**config.mk**
```make
export PLATFORM = asap7
export DESIGN_NAME = move_ram_write_arbiter
export DESIGN_NICKNAME = d
export VERILOG_FILES = /design/src/rtl/move_ram_write_arbiter.sv
export SDC_FILE = /design/constraint.sdc
export NUM_CORES = 1
export LEC_CHECK = 0
export BUFFER_PORTS_ARGS = -buffer_cell BUFx4_ASAP7_75t_R
export CORE_MARGIN = 2
export CORE_UTILIZATION = 42
export CORNER = BC
export DETAILED_ROUTE_END_ITERATION = 8
export HOLD_SLACK_MARGIN = 6.0
export SYNTH_ARGS = -nofsm -noshare
export SYNTH_HDL_FRONTEND = slang
export SYNTH_SLANG_ARGS = --single-unit
export TNS_END_PERCENT = 10
```
**constraint.sdc**
```tcl
# times in ps, capacitances in fF
create_clock -name clk -period 230 [get_ports clk]
set_input_delay 11.5 -clock clk [delete_from_list [all_inputs] [get_ports clk]]
set_output_delay 11.5 -clock clk [all_outputs]
set_load 1 [all_outputs]
```
**src/rtl/move_ram_write_arbiter.sv**
```systemverilog
// Write-port arbiter for the result RAM: host writes pass straight through with absolute
// priority, engine results are buffered in a small FIFO and written from RESULT_BASE upward.
module move_ram_write_arbiter #(
    parameter int unsigned DATA_WIDTH  = 32,
    parameter int unsigned ADDR_WIDTH  = 14,
    parameter int unsigned FIFO_DEPTH  = 4,
    parameter int unsigned RESULT_BASE = 16,
    parameter int unsigned MAX_RESULTS = (1 << ADDR_WIDTH) - RESULT_BASE
) (
    input  logic                  clk,
    input  logic                  reset,
    input  logic                  start,
    input  logic                  clear,
    input  logic                  host_wr_en,
    input  logic [ADDR_WIDTH-1:0] host_wr_addr,
    input  logic [DATA_WIDTH-1:0] host_wr_data,
    input  logic                  eng_valid,
    output logic                  eng_ready,
    input  logic [DATA_WIDTH-1:0] eng_data,
    input  logic                  eng_last,
    output logic                  ram_wren,
    output logic [ADDR_WIDTH-1:0] ram_wraddr,
    output logic [DATA_WIDTH-1:0] ram_wdata,
    output logic                  busy,
    output logic                  done,
    output logic [ADDR_WIDTH-1:0] result_count,
    output logic                  overflow
);

    localparam int unsigned PtrW = $clog2(FIFO_DEPTH);

    localparam logic [1:0] StIdle    = 2'd0;
    localparam logic [1:0] StCollect = 2'd1;
    localparam logic [1:0] StDrain   = 2'd2;
    localparam logic [1:0] StDone    = 2'd3;

    localparam logic [PtrW:0]         FifoFull = (PtrW + 1)'(FIFO_DEPTH);
    localparam logic [ADDR_WIDTH-1:0] BaseAddr = ADDR_WIDTH'(RESULT_BASE);
    localparam logic [ADDR_WIDTH-1:0] MaxCount = ADDR_WIDTH'(MAX_RESULTS);

    logic [1:0]            state_q, state_d;
    logic [DATA_WIDTH-1:0] fifo_mem_q [FIFO_DEPTH];
    logic [DATA_WIDTH-1:0] fifo_mem_d [FIFO_DEPTH];
    logic [PtrW-1:0]       rd_ptr_q, rd_ptr_d;
    logic [PtrW-1:0]       wr_ptr_q, wr_ptr_d;
    logic [PtrW:0]         fifo_cnt_q, fifo_cnt_d;
    logic [ADDR_WIDTH-1:0] wr_addr_q, wr_addr_d;
    logic [ADDR_WIDTH-1:0] result_count_q, result_count_d;
    logic                  overflow_q, overflow_d;
    logic                  ram_wren_q, ram_wren_d;
    logic [ADDR_WIDTH-1:0] ram_wraddr_q, ram_wraddr_d;
    logic [DATA_WIDTH-1:0] ram_wdata_q, ram_wdata_d;

    logic fifo_empty;
    logic fifo_full;
    logic push;
    logic pop;
    logic pop_keep;

    always_comb begin
        fifo_empty = (fifo_cnt_q == '0);
        fifo_full  = (fifo_cnt_q == FifoFull);
        eng_ready  = (state_q == StCollect) && !fifo_full;
        push       = eng_valid && eng_ready;
        pop        = !host_wr_en && !fifo_empty;
        // Pops past capacity still drain the FIFO but never reach the RAM.
        pop_keep   = pop && (result_count_q != MaxCount);
    end

    always_comb begin
        state_d        = state_q;
        fifo_mem_d     = fifo_mem_q;
        rd_ptr_d       = rd_ptr_q;
        wr_ptr_d       = wr_ptr_q;
        fifo_cnt_d     = fifo_cnt_q;
        wr_addr_d      = wr_addr_q;
        result_count_d = result_count_q;
        overflow_d     = overflow_q;
        ram_wren_d     = 1'b0;
        ram_wraddr_d   = ram_wraddr_q;
        ram_wdata_d    = ram_wdata_q;

        if (push) begin
            fifo_mem_d[wr_ptr_q] = eng_data;
            wr_ptr_d             = wr_ptr_q + PtrW'(1);
        end
        if (pop) begin
            rd_ptr_d = rd_ptr_q + PtrW'(1);
        end
        case ({push, pop})
            2'b10:   fifo_cnt_d = fifo_cnt_q + (PtrW + 1)'(1);
            2'b01:   fifo_cnt_d = fifo_cnt_q - (PtrW + 1)'(1);
            default: fifo_cnt_d = fifo_cnt_q;
        endcase

        if (host_wr_en) begin
            ram_wren_d   = 1'b1;
            ram_wraddr_d = host_wr_addr;
            ram_wdata_d  = host_wr_data;
        end else if (pop_keep) begin
            ram_wren_d     = 1'b1;
            ram_wraddr_d   = wr_addr_q;
            ram_wdata_d    = fifo_mem_q[rd_ptr_q];
            wr_addr_d      = wr_addr_q + ADDR_WIDTH'(1);
            result_count_d = result_count_q + ADDR_WIDTH'(1);
        end else if (pop) begin
            overflow_d = 1'b1;
        end

        // The FIFO is always empty in IDLE and DONE, so run initialisation never races a pop.
        case (state_q)
            StIdle: begin
                if (start) begin
                    state_d        = StCollect;
                    wr_addr_d      = BaseAddr;
                    result_count_d = '0;
                    overflow_d     = 1'b0;
                end
            end
            StCollect: begin
                if (push && eng_last) begin
                    state_d = StDrain;
                end
            end
            StDrain: begin
                if (fifo_empty) begin
                    state_d = StDone;
                end
            end
            default: begin
                if (start) begin
                    state_d        = StCollect;
                    wr_addr_d      = BaseAddr;
                    result_count_d = '0;
                    overflow_d     = 1'b0;
                end else if (clear) begin
                    state_d = StIdle;
                end
            end
        endcase
    end

    always_ff @(posedge clk) begin
        if (!reset) begin
            state_q        <= StIdle;
            rd_ptr_q       <= '0;
            wr_ptr_q       <= '0;
            fifo_cnt_q     <= '0;
            wr_addr_q      <= BaseAddr;
            result_count_q <= '0;
            overflow_q     <= 1'b0;
            ram_wren_q     <= 1'b0;
            ram_wraddr_q   <= '0;
            ram_wdata_q    <= '0;
        end else begin
            state_q        <= state_d;
            rd_ptr_q       <= rd_ptr_d;
            wr_ptr_q       <= wr_ptr_d;
            fifo_cnt_q     <= fifo_cnt_d;
            wr_addr_q      <= wr_addr_d;
            result_count_q <= result_count_d;
            overflow_q     <= overflow_d;
            ram_wren_q     <= ram_wren_d;
            ram_wraddr_q   <= ram_wraddr_d;
            ram_wdata_q    <= ram_wdata_d;
        end
    end

    // Storage needs no reset: pointers and count define which entries are live.
    always_ff @(posedge clk) begin
        fifo_mem_q <= fifo_mem_d;
    end

    assign ram_wren     = ram_wren_q;
    assign ram_wraddr   = ram_wraddr_q;
    assign ram_wdata    = ram_wdata_q;
    assign busy         = (state_q == StCollect) || (state_q == StDrain);
    assign done         = (state_q == StDone);
    assign result_count = result_count_q;
    assign overflow     = overflow_q;

endmodule

```
==> implementation parameters, run 1 <==
Parameter                              Value

Run status
  Status ... completed

Timing
  Crit share post-route ... 98.4%
  Final count of hold timing violations ... 0
  Setup repair after global routing missed its margin ... true
  Normalized max-slew margin ... 60.5%
  Clock period minus worst slack ... 226 ps
  Setup Skew ... 5.61 ps
  Setup TNS after final layout ... 0 ps
  Upper clock frequency limit ... 4420 MHz
  Transition time at the pin with the least slew margin ... 126 ps
  Final Slew Violations ... 0
  Count of endpoints failing setup in the final report ... 0

CTS
  Clk sink count ... 213
  Total CTS buffers ... 26
  Clock-pin transition on the worst setup and hold timing paths ... 11 ps
  Number of H-tree levels ... 1
  Clock tree root buffer cell ... BUFx4
  CTS Buffer Depth ... 3
  CTS tree ... built
  Insertion delay of the later-clocked pin in the worst-skew pair ... 73 ps

Placement
  Placed inst area ... 160 sq um
  Number of input and output port buffers inserted ... 149
  Gpl congestion ... 0.553
  Detailed Place HPWL ... 2180 um

Drt
  Vias post-DR ... 11205
  Final Routed Wirelength ... 3360 um
  Vias per Instance ... 6.48
  Number of iterations in the first detailed-routing pass ... 7
  Number of DRC violations after detailed-routing iteration 0 ... 255
  Remaining design rule violation count ... 0
  Wire length per cell ... 1.94 um
  Antenna Violating Nets Remaining ... 0

Synth
  Synthesized cell area ... 143 sq um
  Flop and latch count out of synthesis ... 213
  Net count after synthesis ... 1202
  Gate count after technology mapping ... 1117
  Distinct cell type count after synthesis ... 32
  Top_reg_cell synth ... DFFHQNx1
  Post-synthesis async set-or-reset flop share ... 0%
  Average instance area after synthesis ... 0.128 sq um
  Sequential element share of the synthesized area ... 43.3%
  Yosys synthesis warning count ... 1

Worst setup path
  Startpoint of the lowest-slack register-to-register path ... result_count[8]
  Number of cell instances on the worst register-to-register path ... 8
  Worst setup path startpoint ... result_count[8]
  Category of the critical setup timing path ... register to register
  Maximum fanout along the worst path ... 14
  Kind of start point of the critical path ... register
  Signal arrival time at the worst endpoint ... 294 ps
  Critical path data required time ... 298 ps
  Worst flop-to-flop path endpoint ... ram_wraddr[3]
  Crit path capture ... ram_wraddr[3]
  Worst R2R Setup Slack ... 4 ps
  Kind of capture point of the worst setup path ... register

Pwr
  Maximum ir drop on the vdd rail ... 7.49 mV
  Leakage Power ... 121 nW
  Pwr dens ... 28000 mW/mm^2

Cells and area
  Fraction of final layout cells with drive strength greater than 1 ... 49.5%
  Synthesis-to-layout area growth ... 32.5%
  Number of nets in the layout ... 1668
  Total inserted antenna cells ... 0
  Post-route standard cell area excluding fillers ... 190 sq um

Floorplanning
  CORE AREA ... 333 sq um
  IO Pins ... 150
  DIE AREA ... 505 sq um
  Std-Cell Rows ... 67
  Die height ... 22.5 um
  Effective utilization at floorplan ... 43.0%
  Die span in x ... 22.5 um

Hold path
  Hold Crit Class ... primary input to register

GRT
  Total congestion overflow after global routing ... 0
  M2 capacity usage during global routing ... 19.3%
  Pin count of the biggest net entering global routing ... 57
  Global-route wire length before repair ... 5280 um
  Busiest grt layer ... M2
  Global-route total usage across every layer ... 7.76%
  M3 routing resource usage after global routing ... 14.9%
  Via count of the first global-routing pass ... 10389
  M4 usage in global routing ... 2.06%

Run
  Max-cap viol count ... 0
worst min path at each step:
stage	start	to	slack (ps)	depth (start not counted)
6_report	host_wr_en	ram_wren	7	4
5_1_grt	host_wr_addr[8]	ram_wraddr[8]	6	6
4_1_cts	clear	state_q[1]	-21	4
3_5_place_dp	eng_data[10]	fifo_mem_q[106]	35	2
3_3_place_gp	eng_data[10]	fifo_mem_q[106]	35	2
2_1_floorplan	eng_data[4]	fifo_mem_q[68]	15	1
placed cells by master (no fill, tap or decap):
cell        n
BUFx2     338
DFFHQNx1  210
BUFx4     152
AO21x1    136
NOR2x1    133
INVx1     118
AND2x2     72
OA211x2    71
OA21x2     53
NAND2x1    52
OR3x1      51
AND3x1     36
BUFx3      33
AOI211x1   32
BUFx8      24
AO32x1     15
BUFx6f     11
XNOR2x2     9
OAI21x1     9
OR4x1       7
OR2x2       7
AND3x2      4
DFFHQNx2    3
AO31x2      2
OR4x2       2
BUFx4f      2
NOR2x2      1
NAND3x1     1
OR5x1       1
AND5x1      1
NOR3x1      1
OR2x6       1
AND2x6      1
OR2x4       1
OR3x2       1
AOI21x1     1
AND4x1      1
INVx3       1
flip-flops by register name, indices dropped and copies added (netlist names):
| signal | flops |
|---|---|
| rd_ptr_q | 2 |
| result_count | 14 |
| ram_wdata | 32 |
| overflow | 1 |
| state_q | 2 |
| ram_wraddr | 14 |
| wr_ptr_q | 2 |
| fifo_mem_q | 128 |
| wr_addr_q | 14 |
| ram_wren | 1 |
| fifo_cnt_q | 3 |
where the power goes:
group / switching, W / internal (W) / total (W)
clock network: 0.000486 / 0.000575 / 0.00106
logic: 0.000827 / 0.00115 / 0.00198
registers: 0.000255 / 0.00203 / 0.00228
total: 0.00157 / 0.00375 / 0.00532
kinds of logic after synthesis:
logic type	share of synthesized area, %
DFF	43.3
AOI/OAI and AO/OA	24.1
and+or+nand+nor	23.2
xor gates and xnor gates	1.01
buffers and inverters	8.30
worst max-delay path, cell delays in order, from the launching register on:
cell      delay [ps]
DFFHQNx1          38
OR4x1             37
OR4x2             37
OR2x6             20
BUFx3             20
AO32x1            26
BUFx2             14
OA21x2            16
BUFx2             13
routing by layer:
metal	routed length (um)	part of all wire (%)
M5	88	2.6
M2	1450	43
M4	290	8.6
M3	1530	45
M7	0	0
M6	0	0
metrics by stage:
| step | setup slack, ps | hold WS, ps | cells | power [W] | util (%) |
|---|---|---|---|---|---|
| after CTS | 3.50 | -21.1 | 1681 | 0.00531 | 55.9 |
| after global routing | -0.589 | 5.85 | 1728 | 0.00550 | 57.0 |
| after global placement | 6.96 | 34.9 | 1360 | 0.00413 | 48.1 |
| after floorplan | 12.8 | 15.1 | 1117 | 0.00386 | - |
| after detailed placement | 4.74 | 35.0 | 1360 | 0.00414 | 48.1 |
| final | 3.59 | 7.41 | 1728 | 0.00532 | 57.0 |
synth_stat cells (all sizes together), types with 9 or more instances:
| master | n | area share (%) |
|---|---|---|
| OR2 | 9 | 0.63 |
| DFFHQN | 213 | 43 |
| AO21 | 136 | 8.3 |
| AO32 | 15 | 1.2 |
| INV | 118 | 3.6 |
| OA211 | 71 | 5.8 |
| NOR2 | 134 | 8.2 |
| AOI211 | 32 | 3.9 |
| OR3 | 52 | 3.2 |
| NAND2 | 52 | 3.2 |
| AND3 | 40 | 2.4 |
| AND2 | 73 | 4.5 |
| OAI21 | 9 | 0.73 |
| OA21 | 53 | 3.8 |
| BUF | 84 | 4.7 |
| XNOR2 | 9 | 1.0 |
| OR4 | 9 | 0.66 |
cell type report:
type                            instances  area, sq um
Clock inverter                          1       0.0729
Multi-Input combinational cell        702         69.4
Sequential cell                       213         62.2
Tap cell                              134         3.91
Inverter                              118         5.16
Fill cell                            1828          143
Clock buffer                           38         5.39
Timing Repair Buffer                  522         43.7
timing repair:
action                                  in CTS  in global routing
resized for setup                            0                  3
setup buffers                                0                  0
endpoints found under the setup margin       0                 20
hold endpoints to repair                   204                 68
hold buffers                               282                 47
Power figures use the tool's default switching activity.
==> run 2: changes to the inputs <==
--- a/config.mk
+++ b/config.mk
@@ -6,6 +6,7 @@
 export NUM_CORES = 1
 export LEC_CHECK = 0
 export BUFFER_PORTS_ARGS = -buffer_cell BUFx4_ASAP7_75t_R
+export CORE_ASPECT_RATIO = 0.8
 export CORE_MARGIN = 2
 export CORE_UTILIZATION = 42
 export CORNER = BC
==> constraint.sdc (replaced) <==
# times in ps, capacitances in fF
create_clock -name clk -period 290 [get_ports clk]
set_input_delay 14.5 -clock clk [delete_from_list [all_inputs] [get_ports clk]]
set_output_delay 14.5 -clock clk [all_outputs]
set_load 1 [all_outputs]
==> implementation parameters, run 2 (synthesis results as in run 1) <==
Parameter                              Value

Worst setup path
  Critical path data required time ... 355 ps
  Kind of capture point of the worst setup path ... register
  Cells along the critical path ... BUFx6f > OA211x2 > OR3x1 > OA211x2 > OA21x2 > BUFx2
  Category of the critical setup timing path ... register to register
  Signal arrival time at the worst endpoint ... 342 ps
  Highest-delay cell along the critical path ... OA211x2
  Maximum fanout along the worst path ... 98
  Kind of start point of the critical path ... register
  Highest cell delay on the worst timing path ... 51 ps
  Cell occurring most often along the worst timing path ... OA211x2

Timing
  Final count of hold timing violations ... 0
  Setup repair after global routing missed its margin ... false
  Setup Skew ... 4.19 ps
  Count of endpoints failing setup in the final report ... 0
  Crit share post-route ... 95.6%
  Normalized max-slew margin ... 22.3%
  Setup TNS after final layout ... 0 ps
  Final Slew Violations ... 0
  Clock period minus worst slack ... 277 ps
  Final hold slack ... 12.1 ps
  Transition time at the pin with the least slew margin ... 249 ps
  Upper clock frequency limit ... 3610 MHz

CTS
  CTS tree ... built
  Number of hold buffers added after cts ... 272
  Clk sink count ... 213
  Number of setup buffers added after CTS ... 0
  Clock-pin transition on the worst setup and hold timing paths ... 12 ps
  Insertion delay of the later-clocked pin in the worst-skew pair ... 70 ps
  CTS Buffer Depth ... 3
  Total CTS buffers ... 25
  Count of instances resized after the clock tree is built ... 0
  Clock tree root buffer cell ... BUFx4
  Number of H-tree levels ... 1

Cells and area
  Synthesis-to-layout area growth ... 32.1%
  Fraction of final layout cells with drive strength greater than 1 ... 49.4%
  Fill cell instance count of the final layout ... 1759
  Most frequent standard cell in the layout excluding fill and tap cells ... BUFx2
  Register area ... 62.1 sq um
  Multi-input combinational cell area ... 69.4 sq um
  Number of nets in the layout ... 1664
  Max reg flops ... 128
  Most frequent cells in the layout ... BUFx2 (365), DFFHQNx1 (211), BUFx4 (152)
  Utilization after layout ... 56.8%
  Register ranked first by flip-flop count ... fifo_mem_q
  Total inserted antenna cells ... 0

Run status
  Status ... completed

Drt
  Number of DRC violations after detailed-routing iteration 0 ... 205
  Wl on M2 ... 1430 um
  Routed length on M4 ... 241 um
  Final Routed Wirelength ... 3360 um
  Number of iterations in the first detailed-routing pass ... 3
  Vias post-DR ... 11270
  Remaining design rule violation count ... 0
  Antenna Violating Nets Remaining ... 0
  Vias per Instance ... 6.58
  Wire length per cell ... 1.96 um
  M3 WL ... 1560 um

Placement
  Number of input and output port buffers inserted ... 149
  Detailed Place HPWL ... 2010 um
  Gpl congestion ... 0.528

GRT
  Global-route wire length before repair ... 5130 um
  Pin count of the biggest net entering global routing ... 99
  Total congestion overflow after global routing ... 0
  Via count of the first global-routing pass ... 9978
  Global-route total usage across every layer ... 7.49%

Floorplanning
  IO Pins ... 150
  Die span in x ... 24.7 um
  Die height ... 20.5 um
  Std-Cell Rows ... 60
  CORE AREA ... 333 sq um
  Effective utilization at floorplan ... 43.0%
  DIE AREA ... 506 sq um

Pwr
  Pwr dens ... 22900 mW/mm^2
  Leakage Power ... 120 nW
  Final Total Pwr ... 0.00433 W
  Maximum ir drop on the vdd rail ... 6.66 mV

Hold path
  Hold Crit Class ... primary input to register

Run
  Max-cap viol count ... 0
## run 2: changes by cell type in the layout (fill, tap and decap cells not counted), sizes merged
cell and delta:
BUF +1, INV -1
## run 2: stage by stage
step	instances	instance area (sq um)	setup slack (ps)
6_report	1714	189	12.7
3_5_place_dp	1316	157	44.4
2_1_floorplan	1117	143	72.8
3_3_place_gp	1316	157	45.4
4_1_cts	1630	183	32.4
5_1_grt	1714	189	18.5
## run 2: power breakdown
group          switching (W)  total [W]  internal, W
clock               0.000395   0.000919     0.000524
combinational       0.000666    0.00161     0.000943
sequential          0.000201    0.00181      0.00161
total                0.00126    0.00433      0.00307
## run 2: routing by layer
layer,track usage (%),share of wire (%),vias up
M7,0,0,-
M6,0,0,0
M5,1.79,4.0,0
M4,1.97,7.2,130
M3,14.6,46,471
M2,18.1,43,6009
M1,-,-,4660
## run 2: worst max-delay path, delay by kind of cell, from the launching register on
family	cells	cell delay (ps)
flip-flops	1	44
buffers and inverters	2	36
AO/OA/AOI/OAI	3	95
AND/OR/NAND/NOR	1	23
## run 2: path summary, 6_finish.rpt
path	from	end	slack, ps	cells after the start
max	rd_ptr_q[0]	ram_wdata[2]	13	6
min	reset	rd_ptr_q[1]	12	3
max reg2reg	rd_ptr_q[0]	ram_wdata[2]	13	6
min reg2reg	overflow	overflow	47	2
## run 2: layout make-up
type                       count  area share (%)
inverter                     118            2.73
tap                          120            1.85
multi-input combinational    702            36.6
clock buffer                  42            3.27
sequential                   213            32.8
timing repair buffer         519            22.7
==> run 3: changes to the inputs <==
--- a/config.mk
+++ b/config.mk
@@ -6,12 +6,14 @@
 export NUM_CORES = 1
 export LEC_CHECK = 0
 export BUFFER_PORTS_ARGS = -buffer_cell BUFx4_ASAP7_75t_R
+export CAP_MARGIN = 10
 export CORE_ASPECT_RATIO = 0.8
 export CORE_MARGIN = 2
-export CORE_UTILIZATION = 42
+export CORE_UTILIZATION = 60
 export CORNER = BC
 export DETAILED_ROUTE_END_ITERATION = 8
 export HOLD_SLACK_MARGIN = 6.0
+export PLACE_DENSITY = 0.84
 export SYNTH_ARGS = -nofsm -noshare
 export SYNTH_HDL_FRONTEND = slang
 export SYNTH_SLANG_ARGS = --single-unit
==> implementation parameters, run 3 (synthesis results as in run 1) <==
Parameter                              Value

Run status
  Status ... completed

Timing
  Count of endpoints failing setup in the final report ... 0
  Final Slew Violations ... 0
  Clock period minus worst slack ... 263 ps
  Final count of hold timing violations ... 0
  Setup Skew ... 4.15 ps
  Normalized max-slew margin ... 65.7%
  Final hold slack ... 10.4 ps
  Setup TNS after final layout ... 0 ps
  Transition time at the pin with the least slew margin ... 110 ps
  Crit share post-route ... 90.7%
  Upper clock frequency limit ... 3800 MHz
  Setup repair after global routing missed its margin ... false

Worst setup path
  Signal arrival time at the worst endpoint ... 327 ps
  Maximum fanout along the worst path ... 35
  Cells along the critical path ... OR4x1 > OR4x2 > OR2x6 > AND2x4 > OA211x2 > OA21x2 > BUFx2
  Critical path data required time ... 354 ps
  Highest-delay cell along the critical path ... DFFHQNx1
  Number of cell instances on the worst register-to-register path ... 7
  Category of the critical setup timing path ... register to register
  Kind of start point of the critical path ... register
  Kind of capture point of the worst setup path ... register
  Highest cell delay on the worst timing path ... 47 ps

Cells and area
  Fraction of final layout cells with drive strength greater than 1 ... 49.3%
  Max reg flops ... 128
  Total inserted antenna cells ... 0
  Synthesis-to-layout area growth ... 31.3%
  Register ranked first by flip-flop count ... fifo_mem_q
  Most frequent standard cell in the layout excluding fill and tap cells ... BUFx2
  Number of nets in the layout ... 1665
  Most frequent cells in the layout ... BUFx2 (363), DFFHQNx1 (211), BUFx4 (152)

Drt
  Vias post-DR ... 11751
  Vias per Instance ... 6.94
  Remaining design rule violation count ... 0
  Antenna Violating Nets Remaining ... 0
  Wire length per cell ... 2.07 um
  Final Routed Wirelength ... 3500 um
  Number of iterations in the first detailed-routing pass ... 4
  Number of DRC violations after detailed-routing iteration 0 ... 211

GRT
  Via count of the first global-routing pass ... 10638
  Total congestion overflow after global routing ... 0
  Global-route total usage across every layer ... 10.1%
  Pin count of the biggest net entering global routing ... 66
  Global-route wire length before repair ... 5170 um

Placement
  Gpl congestion ... 0.541
  Number of input and output port buffers inserted ... 149
  Detailed Place HPWL ... 1910 um

Floorplanning
  Std-Cell Rows ... 50
  Die height ... 17.8 um
  CORE AREA ... 233 sq um
  Die span in x ... 21.3 um
  IO Pins ... 150
  DIE AREA ... 379 sq um
  Effective utilization at floorplan ... 61.6%

CTS
  Total CTS buffers ... 24
  Number of H-tree levels ... 1
  Insertion delay of the later-clocked pin in the worst-skew pair ... 70 ps
  CTS Buffer Depth ... 3
  Clock-pin transition on the worst setup and hold timing paths ... 12 ps
  CTS tree ... built
  Clk sink count ... 213
  Clock tree root buffer cell ... BUFx4

Hold path
  Hold Crit Class ... primary input to register
  Cells on Worst Hold Path ... 3

Run
  Max-cap viol count ... 0

Pwr
  Pwr dens ... 22600 mW/mm^2
  Leakage Power ... 119 nW
  Final Total Pwr ... 0.00426 W
  Maximum ir drop on the vdd rail ... 6.89 mV
## run 3: worst max-delay path: cells and delay by family (launching register included)
kind	cells	cell delay (ps)
buffers and inverters	1	13
AO/OA/AOI/OAI	2	52
AND/OR/NAND/NOR	4	131
flip-flops	1	47
## run 3: path summary, 6_finish.rpt
path / from / to / slack [ps]
hold / removal: reset / fifo_cnt_q[2] / 10
hold reg to reg: overflow / overflow / 47
setup / recovery: result_count[8] / ram_wdata[14] / 27
setup reg to reg: result_count[8] / ram_wdata[14] / 27
## run 3: per-stage QoR
step	utilization (%)	setup slack, ps	instances	area [sq um]
after global routing	80.9	23.3	1693	188
after CTS	78.4	36.1	1612	182
after global placement	67.5	51.9	1301	157
after detailed placement	67.5	49.7	1301	157
after floorplan	-	72.8	1117	143
final	80.9	27.0	1693	188
## run 3: layer usage
layer	GRT usage, %	wire length, um	part of all wire, %	vias to the layer above
M1	-	-	-	4660
M2	22.0	1270	36	6158
M3	21.3	1740	50	802
M4	2.87	373	11	131
M5	2.44	118	3.4	0
M6	0	0	0	0
M7	0.0298	0	0	-
## run 3: final cells by class
type | count | area [sq um]
Multi-Input combinational cell | 702 | 69.4
Sequential cell | 213 | 62.1
Inverter | 118 | 5.16
Fill cell | 978 | 44.4
Tap cell | 100 | 2.92
Clock buffer | 39 | 5.35
Timing Repair Buffer | 521 | 43.2
## run 3: power breakdown
group	internal, W	total (W)	leakage [nW]	switching (W)
logic	0.000936	0.00162	83.4	0.000681
clock network	0.000443	0.000825	4.36	0.000381
registers	0.00161	0.00182	31.4	0.000211
total	0.00298	0.00426	119	0.00127
## run 3: repair_timing
action                                 CTS  global route
endpoints found under the hold margin  186            30
setup buffers                            0             0
hold buffers                           272            81
gates resized for setup                  0             0
